[config.mk]
export PLATFORM = ihp-sg13g2
export DESIGN_NAME = cordic_phase_sequencer_flat
export DESIGN_NICKNAME = d
export VERILOG_FILES = /design/src/rtl/cordic_phase_sequencer_if.sv /design/src/rtl/cordic_phase_sequencer.sv /design/src/flat_wrapper.sv
export SDC_FILE = /design/constraint.sdc
export NUM_CORES = 1
export LEC_CHECK = 0
export ABC_AREA = 1
export BUFFER_PORTS_ARGS = -buffer_cell sg13g2_buf_2
export CAP_MARGIN = 15
export CELL_PAD_IN_SITES_DETAIL_PLACEMENT = 0
export CELL_PAD_IN_SITES_GLOBAL_PLACEMENT = 2
export CORE_ASPECT_RATIO = 0.9
export CORE_MARGIN = 20
export CORE_UTILIZATION = 35
export CTS_CLUSTER_SIZE = 4
export DETAILED_ROUTE_END_ITERATION = 10
export HOLD_SLACK_MARGIN = 0.05
export PLACE_DENSITY = 0.82
export SLEW_MARGIN = 25
export SYNTH_ARGS = -nofsm -noshare
export SYNTH_HDL_FRONTEND = slang
export SYNTH_SLANG_ARGS = --single-unit
[constraint.sdc]
create_clock -name clk -period 1.72 [get_ports clk]
set_clock_uncertainty 0.1 [all_clocks]
set_input_delay 0.086 -clock clk [delete_from_list [all_inputs] [get_ports clk]]
set_output_delay 0.086 -clock clk [all_outputs]
set_load 0.01 [all_outputs]
[src/rtl/cordic_phase_sequencer_if.sv]
// Result stream from the CORDIC phase sequencer to its consumer (DAC formatter / Avalon bridge).
interface cordic_phase_sequencer_if;
  logic        m_valid;
  logic        m_ready;
  logic [15:0] m_angle;
  logic [15:0] m_cos;
  logic [15:0] m_sin;

  modport master (output m_valid, m_angle, m_cos, m_sin, input m_ready);
  modport slave  (input m_valid, m_angle, m_cos, m_sin, output m_ready);
endinterface

[src/rtl/cordic_phase_sequencer.sv]
// Phase-ramp launcher for a CORDIC rotation stage with a show-ahead result FIFO.
// Optional WAIT watchdog is compiled in with `define CORDIC_SEQ_TIMEOUT_EN.
module cordic_phase_sequencer #(
  parameter int FIFO_DEPTH     = 4,
  parameter int TIMEOUT_CYCLES = 64
) (
  input  logic                        clk,
  input  logic                        reset,
  input  logic                        enable,
  input  logic [15:0]                 phase_inc,
  input  logic [15:0]                 phase_offset,
  output logic                        cordic_start,
  output logic [15:0]                 cordic_angle,
  input  logic                        cordic_done,
  input  logic [15:0]                 cordic_cos,
  input  logic [15:0]                 cordic_sin,
  cordic_phase_sequencer_if.master    m,
  output logic [$clog2(FIFO_DEPTH):0] fifo_count,
  output logic                        busy,
  output logic                        timeout_err
);
  localparam int AW = $clog2(FIFO_DEPTH);
  localparam int CW = AW + 1;
  localparam logic [CW-1:0] DEPTH_C = CW'(FIFO_DEPTH);

  if (FIFO_DEPTH < 2 || FIFO_DEPTH > 16 || (FIFO_DEPTH & (FIFO_DEPTH - 1)) != 0 ||
      TIMEOUT_CYCLES < 1) begin : g_param_check
    $error("cordic_phase_sequencer: FIFO_DEPTH must be a power of two in 2..16, TIMEOUT_CYCLES >= 1");
  end

  typedef enum logic [1:0] {IDLE, LAUNCH, WAIT, STORE} state_t;
  typedef struct packed {
    logic [15:0] angle;
    logic [15:0] cos_v;
    logic [15:0] sin_v;
  } entry_t;

  state_t        state;
  logic [15:0]   acc, res_cos, res_sin;
  logic          wait_first;
  entry_t        mem [FIFO_DEPTH];
  entry_t        head;
  logic [AW-1:0] wr_ptr, rd_ptr;
  logic          push, pop;

`ifdef CORDIC_SEQ_TIMEOUT_EN
  localparam int TW = $clog2(TIMEOUT_CYCLES + 1);
  localparam logic [TW-1:0] TLAST = TW'(TIMEOUT_CYCLES - 1);
  logic [TW-1:0] wait_cnt;
`else
  assign timeout_err = 1'b0;
`endif

  assign busy = (state != IDLE);
  assign push = (state == STORE);
  assign pop  = m.m_valid && m.m_ready;

  always_ff @(posedge clk) begin
    if (reset) begin
      state        <= IDLE;
      acc          <= '0;
      cordic_start <= 1'b0;
      cordic_angle <= '0;
      wait_first   <= 1'b0;
      res_cos      <= '0;
      res_sin      <= '0;
`ifdef CORDIC_SEQ_TIMEOUT_EN
      wait_cnt     <= '0;
      timeout_err  <= 1'b0;
`endif
    end else begin
      cordic_start <= 1'b0;
      unique case (state)
        IDLE: begin
          // Space is reserved at launch; occupancy cannot rise while in flight.
          if (enable && fifo_count < DEPTH_C) begin
            state        <= LAUNCH;
            cordic_start <= 1'b1;
            cordic_angle <= acc + phase_offset;
          end
        end
        LAUNCH: begin
          state      <= WAIT;
          wait_first <= 1'b1;
`ifdef CORDIC_SEQ_TIMEOUT_EN
          wait_cnt   <= '0;
`endif
        end
        WAIT: begin
          wait_first <= 1'b0;
          // done on the first WAIT cycle is left over from the previous request
          if (cordic_done && !wait_first) begin
            state   <= STORE;
            res_cos <= cordic_cos;
            res_sin <= cordic_sin;
          end
`ifdef CORDIC_SEQ_TIMEOUT_EN
          else if (wait_cnt == TLAST) begin
            state       <= IDLE;
            timeout_err <= 1'b1;
          end else begin
            wait_cnt <= wait_cnt + 1'b1;
          end
`endif
        end
        STORE: begin
          acc   <= acc + phase_inc;
          state <= IDLE;
        end
        default: state <= IDLE;
      endcase
    end
  end

  always_ff @(posedge clk) begin
    if (reset) begin
      wr_ptr     <= '0;
      rd_ptr     <= '0;
      fifo_count <= '0;
    end else begin
      if (push) wr_ptr <= wr_ptr + 1'b1;
      if (pop)  rd_ptr <= rd_ptr + 1'b1;
      unique case ({push, pop})
        2'b10:   fifo_count <= fifo_count + 1'b1;
        2'b01:   fifo_count <= fifo_count - 1'b1;
        default: ;
      endcase
    end
  end

  always_ff @(posedge clk) begin
    if (push) mem[wr_ptr] <= '{angle: cordic_angle, cos_v: res_cos, sin_v: res_sin};
  end

  assign head      = mem[rd_ptr];
  assign m.m_valid = (fifo_count != '0);
  assign m.m_angle = head.angle;
  assign m.m_cos   = head.cos_v;
  assign m.m_sin   = head.sin_v;
endmodule

[src/flat_wrapper.sv]
// flat-port wrapper written by rule: the top's interface ports become plain ports
module cordic_phase_sequencer_flat 
#(
  parameter int FIFO_DEPTH     = 4,
  parameter int TIMEOUT_CYCLES = 64
)
  (clk, reset, enable, phase_inc, phase_offset, cordic_start, cordic_angle, cordic_done, cordic_cos, cordic_sin, fifo_count, busy, timeout_err, m_m_valid, m_m_angle, m_m_cos, m_m_sin, m_m_ready);
  cordic_phase_sequencer_if m_i ();
  input  logic clk;
  input  logic reset;
  input  logic enable;
  input  logic [15:0] phase_inc;
  input  logic [15:0] phase_offset;
  output logic cordic_start;
  output logic [15:0] cordic_angle;
  input  logic cordic_done;
  input  logic [15:0] cordic_cos;
  input  logic [15:0] cordic_sin;
  output logic [$clog2(FIFO_DEPTH):0] fifo_count;
  output logic busy;
  output logic timeout_err;
  output wire logic [$bits(m_i.m_valid)-1:0] m_m_valid;
  output wire logic [$bits(m_i.m_angle)-1:0] m_m_angle;
  output wire logic [$bits(m_i.m_cos)-1:0] m_m_cos;
  output wire logic [$bits(m_i.m_sin)-1:0] m_m_sin;
  input wire logic [$bits(m_i.m_ready)-1:0] m_m_ready;
  assign m_m_valid = m_i.m_valid;
  assign m_m_angle = m_i.m_angle;
  assign m_m_cos = m_i.m_cos;
  assign m_m_sin = m_i.m_sin;
  assign m_i.m_ready = m_m_ready;
  cordic_phase_sequencer #(.FIFO_DEPTH(FIFO_DEPTH), .TIMEOUT_CYCLES(TIMEOUT_CYCLES)) u_core (.clk(clk), .reset(reset), .enable(enable), .phase_inc(phase_inc), .phase_offset(phase_offset), .cordic_start(cordic_start), .cordic_angle(cordic_angle), .cordic_done(cordic_done), .cordic_cos(cordic_cos), .cordic_sin(cordic_sin), .m(m_i), .fifo_count(fifo_count), .busy(busy), .timeout_err(timeout_err));
endmodule
; ---- After elaboration in Yosys (flattened, before gate mapping)
; Memory sizes are Yosys's and may differ from the RTL's. A register that Yosys moved wholly into a read port is not among the register bits.
; Index checks and enable logic that the tools add are counted.
; W data, S select, Z words.
[classes]
eq_ne = 7
add_sub_neg = 6
bitwise = 1
mux = 10
reduce_logical = 13
order_cmp = 1
[op_table]
columns = operator, count
row1 = $add A16 B16 Y16, 2
row2 = $mux W2, 4
row3 = $pmux W2 S4, 1
row4 = $eq A2 B2 Y1 const B, 3
row5 = $pmux W3 S2, 1
row6 = $reduce_and A2 Y1, 3
row7 = $reduce_bool A2 Y1, 3
row8 = $add A2 B1 Y2 const B, 2
row9 = $eq A2 B1 Y1 const B, 2
row10 = $ne A2 B1 Y1 const B, 2
row11 = $add A3 B1 Y3 const B, 1
row12 = $logic_and A1 B1 Y1, 3
row13 = $lt A3 B3 Y1 const B, 1
row14 = $mux W1, 3
row15 = $reduce_bool A3 Y1, 1
row16 = $sub A3 B1 Y3 const B, 1
row17 = $logic_not A2 Y1, 1
row18 = $pmux W1 S2, 1
row19 = $reduce_or A2 Y1, 1
row20 = $logic_not A1 Y1, 1
row21 = $not A1 Y1, 1
[totals]
regBits = 75
mem_count = 1
ram_bits = 192
input_bits = 69
elab_cells = 49
out_inout_bits = 71
[memory_table]
columns = name, words, width, rd, rd_clocked_by_memory_dff, wr, line_no
row1 = u_core.mem, 4, 48, 1, 1, 1, cordic_phase_sequencer.sv:41  ; entry_t mem [FIFO_DEPTH];

; ---- Depth between registers and ports, before layout
; Gate-level depths: netlist of run 1.
[depth]
ltp_word = 4
ltp_mapped = 22

; ---- Worst setup path before layout of run 1
; OpenSTA, ideal clock, no wires.
[synth_path]
kind = register to register
startpoint = reg u_core.acc[0]
endpoint = reg u_core.acc[15]
n_path_buf = 0
setup_ns = 0.118
path_stages_with_launch = 23
arrival_time_ns = 1.499
path_slack_ns = 0.004
path_cell_list = dfrbpq_1 nand2_2 o21ai_1 nand2_2 nand2_2 nand2_2 nand2_2 nand2_2 nand3_1 nand3_1 nand2_1 nand2_2 nand2_2 nand2_2 nand2_2 nand2_2 nand2_2 nand3_1 nand2_2 nand2_2 nand2b_1 nor2b_1 nor2b_1
[synth_between]
elab_chain_cells = 1
[synth_rtl]
columns = element, line_no
row1 = from (decl), cordic_phase_sequencer.sv:39  ; logic [15:0] acc, res_cos, res_sin;
row2 = from (signal assigned), cordic_phase_sequencer.sv:107  ; acc <= acc + phase_inc;
row3 = $add A16 B16 Y16, cordic_phase_sequencer.sv:107
; No other way between the ends.
; A chain may end at the register's enable or synchronous reset.

; ---- Worst setup path after layout of run 1
[layout_path]
startpoint = reg u_core.acc[1]
endpoint = reg u_core.acc[5]
; The elaborated chain is that of the path after synthesis.

==> summary.md, run 1 <==
| Metric | Value |
|---|---|
| Num rows | 63 |
| Fin nets | 2,284 |
| Fraction of layout cells with a size suffix above 1 | 16.0% |
| Area growth from synthesis to layout | 44.7% |
| Crit-path max FO | 3 |
| Post-synthesis mux area share | 0% |
| Clk sinks | 269 |
| Skew-Pair Late Insertion Delay | 0.41 ns |
| Final Cycle Share | 111% |
| Worst Hold Depth | 6 |
| WS Path Type | reg2reg |
| Htree depth | 4 |
| IO Port Bufs | 138 |
| Total gr overflow | 0 |
| Worst R2R Start | u_core.acc[1]$_SDFFE_PP0P_ |
| Worst min-delay path category | in2reg |
| DP Area | 27,300 um^2 |
| Design area | between 30,000 and 40,000 um^2 |
| Routed via count | approximately 12,000 |
| Most used cell along the critical path | buf_1 |
| Startpoint Class | register |
| Simple-Gate Fraction of Synth Area | about 17% |
| YS warnings | 1 |
| CP max stage cell | dfrbpq_2 |
| Initial antenna violation count | 0 |
| Core Footprint | 64,600 um^2 |
| Die X-Extent | 311 um |
| Vias in the first global route | 12,500 |
| Hold Vio Cnt, Final | 0 |
| Max-fanout violation count | 1 |
| Fmax | 523 MHz |
| TAP cells | 0 |
| R2R Setup Slk | -0.19 ns |
| Dpl ws | -0.164 ns |
| Seq/Total Area, Yosys | 56.8% |
| Outcome | complete, but fails checks |
| N_diodes | 0 |
| Most frequent cells in the layout | tiehi, nand2_1, dfrbpq_1, a21oi_1, buf_1 |
| Final slew viol count | 0 |
| CP cell instances | buf_8 > nor2_2 > o21ai_1 > nand2_2 > nand2_2 > nand2_2 > nand2_2 > nand2_2 > buf_1 > buf_1 > buf_1 > buf_1 > buf_1 > buf_1 > buf_1 > buf_1 > buf_1 > buf_1 > buf_1 > buf_1 > nand2_1 > xor2_1 > a22oi_1 |
| Final HPWL from detailed placement | 37,600 um |
| Clock root cell | buf_8 |
| Worst hold start | phase_inc[1] |
| Fin crit period | 1.91 ns |
| P_leak | 2180 nW |
| GPL Wtd Cong | 0.505 |
| R2R depth | 23 |
| Global Route Usage Sum | 7.71% |
| Largest family of logic cells by synthesized area | compound AO/OA/AOI/OAI gates |
| Final setup viols | 12 |
| Starting Density | 35.9% |
| Critical path required time | 1.87 ns |
| CTS Buffer Depth | 3 |
| Post-route ant nets | 0 |
| Drt total wl | about 52,000 um |
| Max-cap check violation count | 0 |
| Wire per inst | 23.2 um |
| CTS tree | built |
| Total die area | 88,500 um^2 |
| Setup ws final | -0.193 ns |
| First-pass GRT wire length | 82,100 um |
| Clk pin slew, worst setup/hold paths | ~0.02 ns |
| Mapped Cells | 1,477 |
| RSZ-0062 raised after global routing | true |
| Vias per cell | between 5 and 6 |
| Highest ir drop seen on vdd | 10.2 mV |
| First drt pass iteration count | 4 |
| Violated checks | max-fanout violations, negative setup slack |
| Worst path max stage delay | 0.19 ns |
| Largest net degree at the start of global routing | 17 |
| Most used DFF post-synth | dfrbpq_1 |
| Synthesized cell area | 23,200 um^2 |
| Worst slew margin | 86.5% |
| Unique masters post-synth | 27 |
| Tightest Pin Transition | 0.339 ns |
| Complex-gate fraction of the synthesized area | 18.9% |
| Crit end category | register |
| Ports | 140 |
| DRC violations left | 0 |
| Post-synthesis xor/xnor area fraction | 1.63% |
| Arr. time, crit path | approximately 2.1 ns |
| Hold Path End | u_core.acc[2]$_SDFFE_PP0P_ |
| Num CTS Buffers | 85 |
| Syn Area/Cell | 15.7 um^2 |
| Iter 0 DRT Violations | 406 |
| Overall die height | roughly 280 um |
| Flops & latches, synth | 269 |
| Power density over cell area | 685 nW/um^2 |
| RR Endpoint | u_core.acc[5]$_SDFFE_PP0P_ |
| Most common cell after layout, fill and taps aside | tiehi |
## Yosys cell counts, types with 2 or more instances
cell | instances | share of area, %
nand2_1 | 284 | 8.9
dfrbpq_1 | 269 | 57
a21oi_1 | 253 | 9.9
o21ai_1 | 159 | 6.2
nor2_1 | 136 | 4.3
inv_1 | 99 | 2.3
buf_1 | 94 | 2.9
a22oi_1 | 57 | 2.7
nand2_2 | 26 | 1.2
nand3_1 | 19 | 0.74
nand2b_1 | 18 | 0.70
xor2_1 | 16 | 1.0
nor2b_1 | 10 | 0.39
xnor2_1 | 10 | 0.63
nor3_1 | 8 | 0.31
buf_8 | 3 | 0.30
nand3b_1 | 3 | 0.16
nor2_2 | 3 | 0.14
and2_1 | 2 | 0.078
## state kept, by name, summed over array words and instances, names as in the netlist, 2 cells and up, named ones only
name                 count
u_core.mem             192
u_core.state             2
u_core.cordic_angle     16
u_core.res_sin          16
u_core.acc              16
u_core.rd_ptr            2
u_core.fifo_count        3
u_core.wr_ptr            2
u_core.res_cos          16
## critical path, delay by kind of cell, from the launching register on
| kind | cells | cell delay (ns) |
|---|---|---|
| AND/OR/NAND/NOR | 7 | 0.35 |
| XOR/XNOR | 1 | 0.10 |
| buffers and inverters | 13 | 0.83 |
| AO/OA/AOI/OAI | 2 | 0.19 |
| flip-flops | 1 | 0.19 |
## report_power, final
group,internal [W],switching (W)
registers,0.00927,0.000224
clock network,0.00811,0.00280
logic,0.00101,0.00157
total,0.0184,0.00459
## logic make-up (layout without fill, tap and decap cells)
group | count (synthesis) | after routing
AOI/OAI and AO/OA | 471 | 471
xor gates and xnor gates | 26 | 26
buffers and inverters | 198 | 680
DFF | 269 | 269
other | 2 | 270
and+or+nand+nor | 511 | 511
## what timing repair did
action	in CTS	in global routing
gates resized for setup	20	32
endpoints found under the setup margin	38	54
setup buffers	115	21
hold buffers	69	0
endpoints found under the hold margin	76	0
pin swaps	10	19
## stage by stage
stage | instances | power (W) | setup TNS (ns) | utilization [%] | hold slack (ns)
after floorplan | 1745 | 0.0108 | 0 | - | 0.118
after global placement | 1978 | 0.0120 | -0.393 | 42.2 | 0.174
after detailed placement | 1979 | 0.0120 | -0.713 | 42.3 | 0.182
after CTS | 2260 | 0.0231 | -1.54 | 52.2 | 0.0652
after global routing | 2227 | 0.0238 | -4.11 | 52.0 | 0.0854
final | 2227 | 0.0230 | -1.45 | 52.0 | 0.0921
## worst max path at each step
stage	start	to	slack, ns	cells after the start
detailed placement	u_core.acc[0]$_SDFFE_PP0P_	u_core.cordic_angle[14]$_SDFFE_PP0P_	-0.16	20
global route	u_core.acc[1]$_SDFFE_PP0P_	u_core.acc[15]$_SDFFE_PP0P_	-0.39	24
CTS	u_core.acc[1]$_SDFFE_PP0P_	u_core.acc[15]$_SDFFE_PP0P_	-0.15	23
floorplan	u_core.acc[0]$_SDFFE_PP0P_	u_core.acc[15]$_SDFFE_PP0P_	0.004	22
global placement	u_core.acc[0]$_SDFFE_PP0P_	u_core.cordic_angle[14]$_SDFFE_PP0P_	-0.14	20
finish	u_core.acc[1]$_SDFFE_PP0P_	u_core.acc[5]$_SDFFE_PP0P_	-0.19	23
## layer usage
| layer | vias to the layer above | wire length [um] | global-route usage (%) | share of wire (%) |
|---|---|---|---|---|
| Metal5 | - | 0 | 0 | 0 |
| Metal2 | 5127 | 27500 | 18.4 | 53 |
| Metal1 | 6338 | - | - | - |
| Metal3 | 119 | 23500 | 13.0 | 45 |
| Metal4 | 0 | 616 | 0.0145 | 1.2 |
## final cells by class
cell class | instances | area [um^2]
fill | 3668 | 31000
sequential | 269 | 13200
multi-input combinational | 1008 | 8780
timing repair buffer | 481 | 4720
clock buffer | 97 | 4380
tie | 270 | 1960
inverter | 100 | 550
clock inverter | 2 | 12.7
(Power assumes the default switching activity.)
==> inputs of run 2 (changes only) <==
--- a/config.mk
+++ b/config.mk
@@ -5,14 +5,12 @@
 export SDC_FILE = /design/constraint.sdc
 export NUM_CORES = 1
 export LEC_CHECK = 0
-export ABC_AREA = 1
 export BUFFER_PORTS_ARGS = -buffer_cell sg13g2_buf_2
 export CAP_MARGIN = 15
 export CELL_PAD_IN_SITES_DETAIL_PLACEMENT = 0
 export CELL_PAD_IN_SITES_GLOBAL_PLACEMENT = 2
 export CORE_ASPECT_RATIO = 0.9
-export CORE_MARGIN = 20
-export CORE_UTILIZATION = 35
+export CORE_UTILIZATION = 39
 export CTS_CLUSTER_SIZE = 4
 export DETAILED_ROUTE_END_ITERATION = 10
 export HOLD_SLACK_MARGIN = 0.05
==> run 2 against run 1 <==
- the run still ends with max-fanout violations, negative setup slack unresolved
- routed wire length fell by 14%
- final cell count fell by 24%
- via count fell by 23%
- register-to-register slack improved by 0.09 ns
- combinational power fell by 14%
- critical path depth fell by 13
- die area fell by 11%
- utilization rose by 3.0 points
- design area fell by 2.3%
- global-route usage fell by 0.30 points
- synthesized cell count fell by 29%
- power fell by 3.6%
- largest cell class unchanged
==> summary.md, run 2 <==
| Metric | Value |
|---|---|
| Outcome | complete, but fails checks |
| Violated checks | max-fanout violations, negative setup slack |
| First drt pass iteration count | 4 (unchanged) |
| CTS Buffer Depth | 3 (unchanged) |
| Clock root cell | buf_8 |
| Most used DFF post-synth | dfrbpq_1 |
| Worst hold start | cordic_sin[10] |
| Critical path launch point | u_core.acc[1]$_SDFFE_PP0P_ |
| Final setup viols | 5 (-7) |
| P_leak | 1950 nW (-11%) |
| Most common cell after layout, fill and taps aside | tiehi |
| Critical path required time | 1.89 ns (+0.02 ns) |
| Ports | 140 (unchanged) |
| Share of the synthesized area in the top cell type | 55.9% (-0.90 points) |
| Vias in the first global route | 9,962 (-20%) |
| Largest net degree at the start of global routing | 17 (unchanged) |
| Setup ws final | -0.100 ns (+0.0933 ns) |
| YS warnings | 1 (unchanged) |
| WL Metal3 | 20,400 um (-13%) |
| Unique masters post-synth | 34 (+26%) |
| WS Path Type | reg2reg |
| TAP cells | 0 (unchanged) |
| Clk sinks | 269 (unchanged) |
| Starting Density | 39.5% (+3.6 points) |
| First-pass GRT wire length | 69,000 um (-16%) |
| Fin nets | 1,744 (-24%) |
| Crit-path max FO | 5 (+2) |
| Fin crit period | 1.82 ns (-0.0933 ns) |
| Final HPWL from detailed placement | 32,700 um (-13%) |
| Power density over cell area | 676 nW/um^2 (-1.3%) |
| Area growth from synthesis to layout | 39.1% |
| Largest register FFs | 192 (unchanged) |
| Clk pin slew, worst setup/hold paths | 0.02 ns (about the same) |
| N_diodes | 0 (unchanged) |
| Htree depth | 4 (unchanged) |
| Highest ir drop seen on vdd | 10.5 mV (+3.1%) |
| Wire per inst | 26.4 um (+14%) |
| Max-cap check violation count | 0 (unchanged) |
| Arr. time, crit path | 1.99 ns (-0.07 ns) |
| Final Cycle Share | 106% (-5.4 points) |
| GPL Wtd Cong | 0.500 (-1.1%) |
| Metal4 WL | 399 um (-35%) |
| Skew-Pair Late Insertion Delay | 0.40 ns (about the same) |
| Iter 0 DRT Violations | 355 (-13%) |
| Syn Area/Cell | 22.4 um^2 (+43%) |
| Commonest cells post-synth | dfrbpq_1, mux2_1, nand2_1, nor2_1, buf_1 |
| Dpl ws | -0.0770 ns (+0.0874 ns) |
| Num rows | 61 (-3.2%) |
| Vias per cell | 5.31 (+2.0%) |
| Register bank with the most flops | u_core.mem |
| Seq/Total Area, Yosys | 55.9% (-0.90 points) |
| Num CTS Buffers | 85 (unchanged) |
| Die X-Extent | 294 um (-5.5%) |
| Most common cell in the netlist | dfrbpq_1 |
| IO Port Bufs | 138 (unchanged) |
| Core Footprint | 59,700 um^2 (-7.6%) |
| Max-fanout violation count | 1 (unchanged) |
| Worst min-delay path category | in2reg |
| Flops & latches, synth | 269 (unchanged) |
| Synthesized cell area | 23,600 um^2 (+1.6%) |
| Drt total wl | 44,600 um (-14%) |
| DRC violations left | 0 (unchanged) |
| Wl on Metal2 | 23,800 um (-13%) |
| Ranking of synthesized cells by area | dfrbpq_1, mux2_1, mux4_1 |
| Worst R2R Start | u_core.acc[1]$_SDFFE_PP0P_ |
| Cell taking the most area after synthesis | dfrbpq_1 |
| Global Route Usage Sum | 7.41% (-0.30 points) |
| Fraction of layout cells with a size suffix above 1 | 17.2% (+1.2 points) |
| Initial antenna violation count | 0 (unchanged) |
| Post-route ant nets | 0 (unchanged) |
| Total die area | 78,900 um^2 (-11%) |
| Mapped Cells | 1,053 (-29%) |
| RSZ-0062 raised after global routing | true |
| Hold Vio Cnt, Final | 0 (unchanged) |
| Routed via count | 8,966 (-23%) |
| Overall die height | 268 um (-5.6%) |
| Total gr overflow | 0 (unchanged) |
| CTS tree | built |
| Startpoint Class | register |
| Final slew viol count | 0 (unchanged) |
| Worst slew margin | 87.2% (+0.75 points) |
| Fillers | 3,063 (-16%) |
| Tightest Pin Transition | 0.321 ns (-0.0187 ns) |
| Crit end category | register |
| Most frequent cells in the layout | tiehi, dfrbpq_1, mux2_1, buf_2, nand2_1 |
| Fmax | 549 MHz (+5.1%) |
| Hold WS | 0.127 ns (+0.0354 ns) |
==> run 2: where the power goes <==
group / switching (W) / total (W) / internal, W
Clock: 0.00276 / 0.0109 / 0.00813
Sequential: 0.000171 / 0.00905 / 0.00888
Combinational: 0.000775 / 0.00222 / 0.00145
Total: 0.00371 / 0.0222 / 0.0185
==> run 2: logic make-up (layout without fill, tap and decap cells) <==
| logic type | after synthesis | in the layout | share of synthesized area, % |
|---|---|---|---|
| other | 2 | 270 | 0.0616 |
| buffers and inverters | 96 | 465 | 3.62 |
| DFF | 269 | 269 | 55.9 |
| and+or+nand+nor | 254 | 254 | 8.51 |
| muxes | 243 | 243 | 22.8 |
| AOI/OAI and AO/OA | 129 | 129 | 5.46 |
| xor gates and xnor gates | 60 | 60 | 3.69 |
==> run 2: path summary, 6_finish.rpt <==
kind / cells after the start / endpoint / slack [ns]
hold reg to reg: 1 / u_core.mem[0][38]$_DFFE_PP_ / 0.21
setup reg to reg: 10 / u_core.acc[15]$_SDFFE_PP0P_ / -0.1
setup / recovery: 10 / u_core.acc[15]$_SDFFE_PP0P_ / -0.1
hold / removal: 4 / u_core.res_sin[10]$_SDFFE_PP0P_ / 0.13
==> run 2: what timing repair did <==
action	in CTS	in global routing
endpoints found under the setup margin	20	25
hold endpoints to repair	72	0
setup buffers	12	27
gates resized for setup	11	11
pin swaps	12	22
hold buffers	70	0
==> run 2: layout make-up <==
type	instances	area [um^2]	area share [%]
Inverter	11	59.9	0.183
Sequential cell	269	13200	40.2
Timing Repair Buffer	352	3610	11.0
Tie cell	270	1960	5.97
Clock inverter	2	12.7	0.0387
Clock buffer	100	4400	13.4
Multi-Input combinational cell	686	9580	29.2
==> run 2: stage by stage <==
stage	std cells	total power, W	area, um^2	TNS [ns]	util [%]
finish	1690	0.0222	32800	-0.287	55.0
detailed placement	1501	0.0112	27000	-0.480	45.3
floorplan	1321	0.0107	25500	-0.107	-
global route	1690	0.0228	32800	-1.45	55.0
CTS	1685	0.0223	32700	-0.223	54.8
global placement	1501	0.0112	27000	-0.156	45.3
==> run 2: layer usage <==
layer / track usage, % / vias to the layer above / part of all wire, %
Metal3: 12.9 / 52 / 46
Metal2: 17.1 / 3939 / 53
Metal1: - / 4975 / -
Metal4: 0.0267 / 0 / 0.89
Metal5: 0 / - / 0
==> run 2: critical path: stages (launching register included) <==
cell	delay, ns
dfrbpq_2	0.20
a22oi_1	0.09
or2_2	0.16
a221oi_1	0.18
or3_1	0.17
a221oi_1	0.13
a221oi_1	0.30
nor3_1	0.08
nand3b_1	0.13
xnor2_1	0.12
nor2_2	0.05
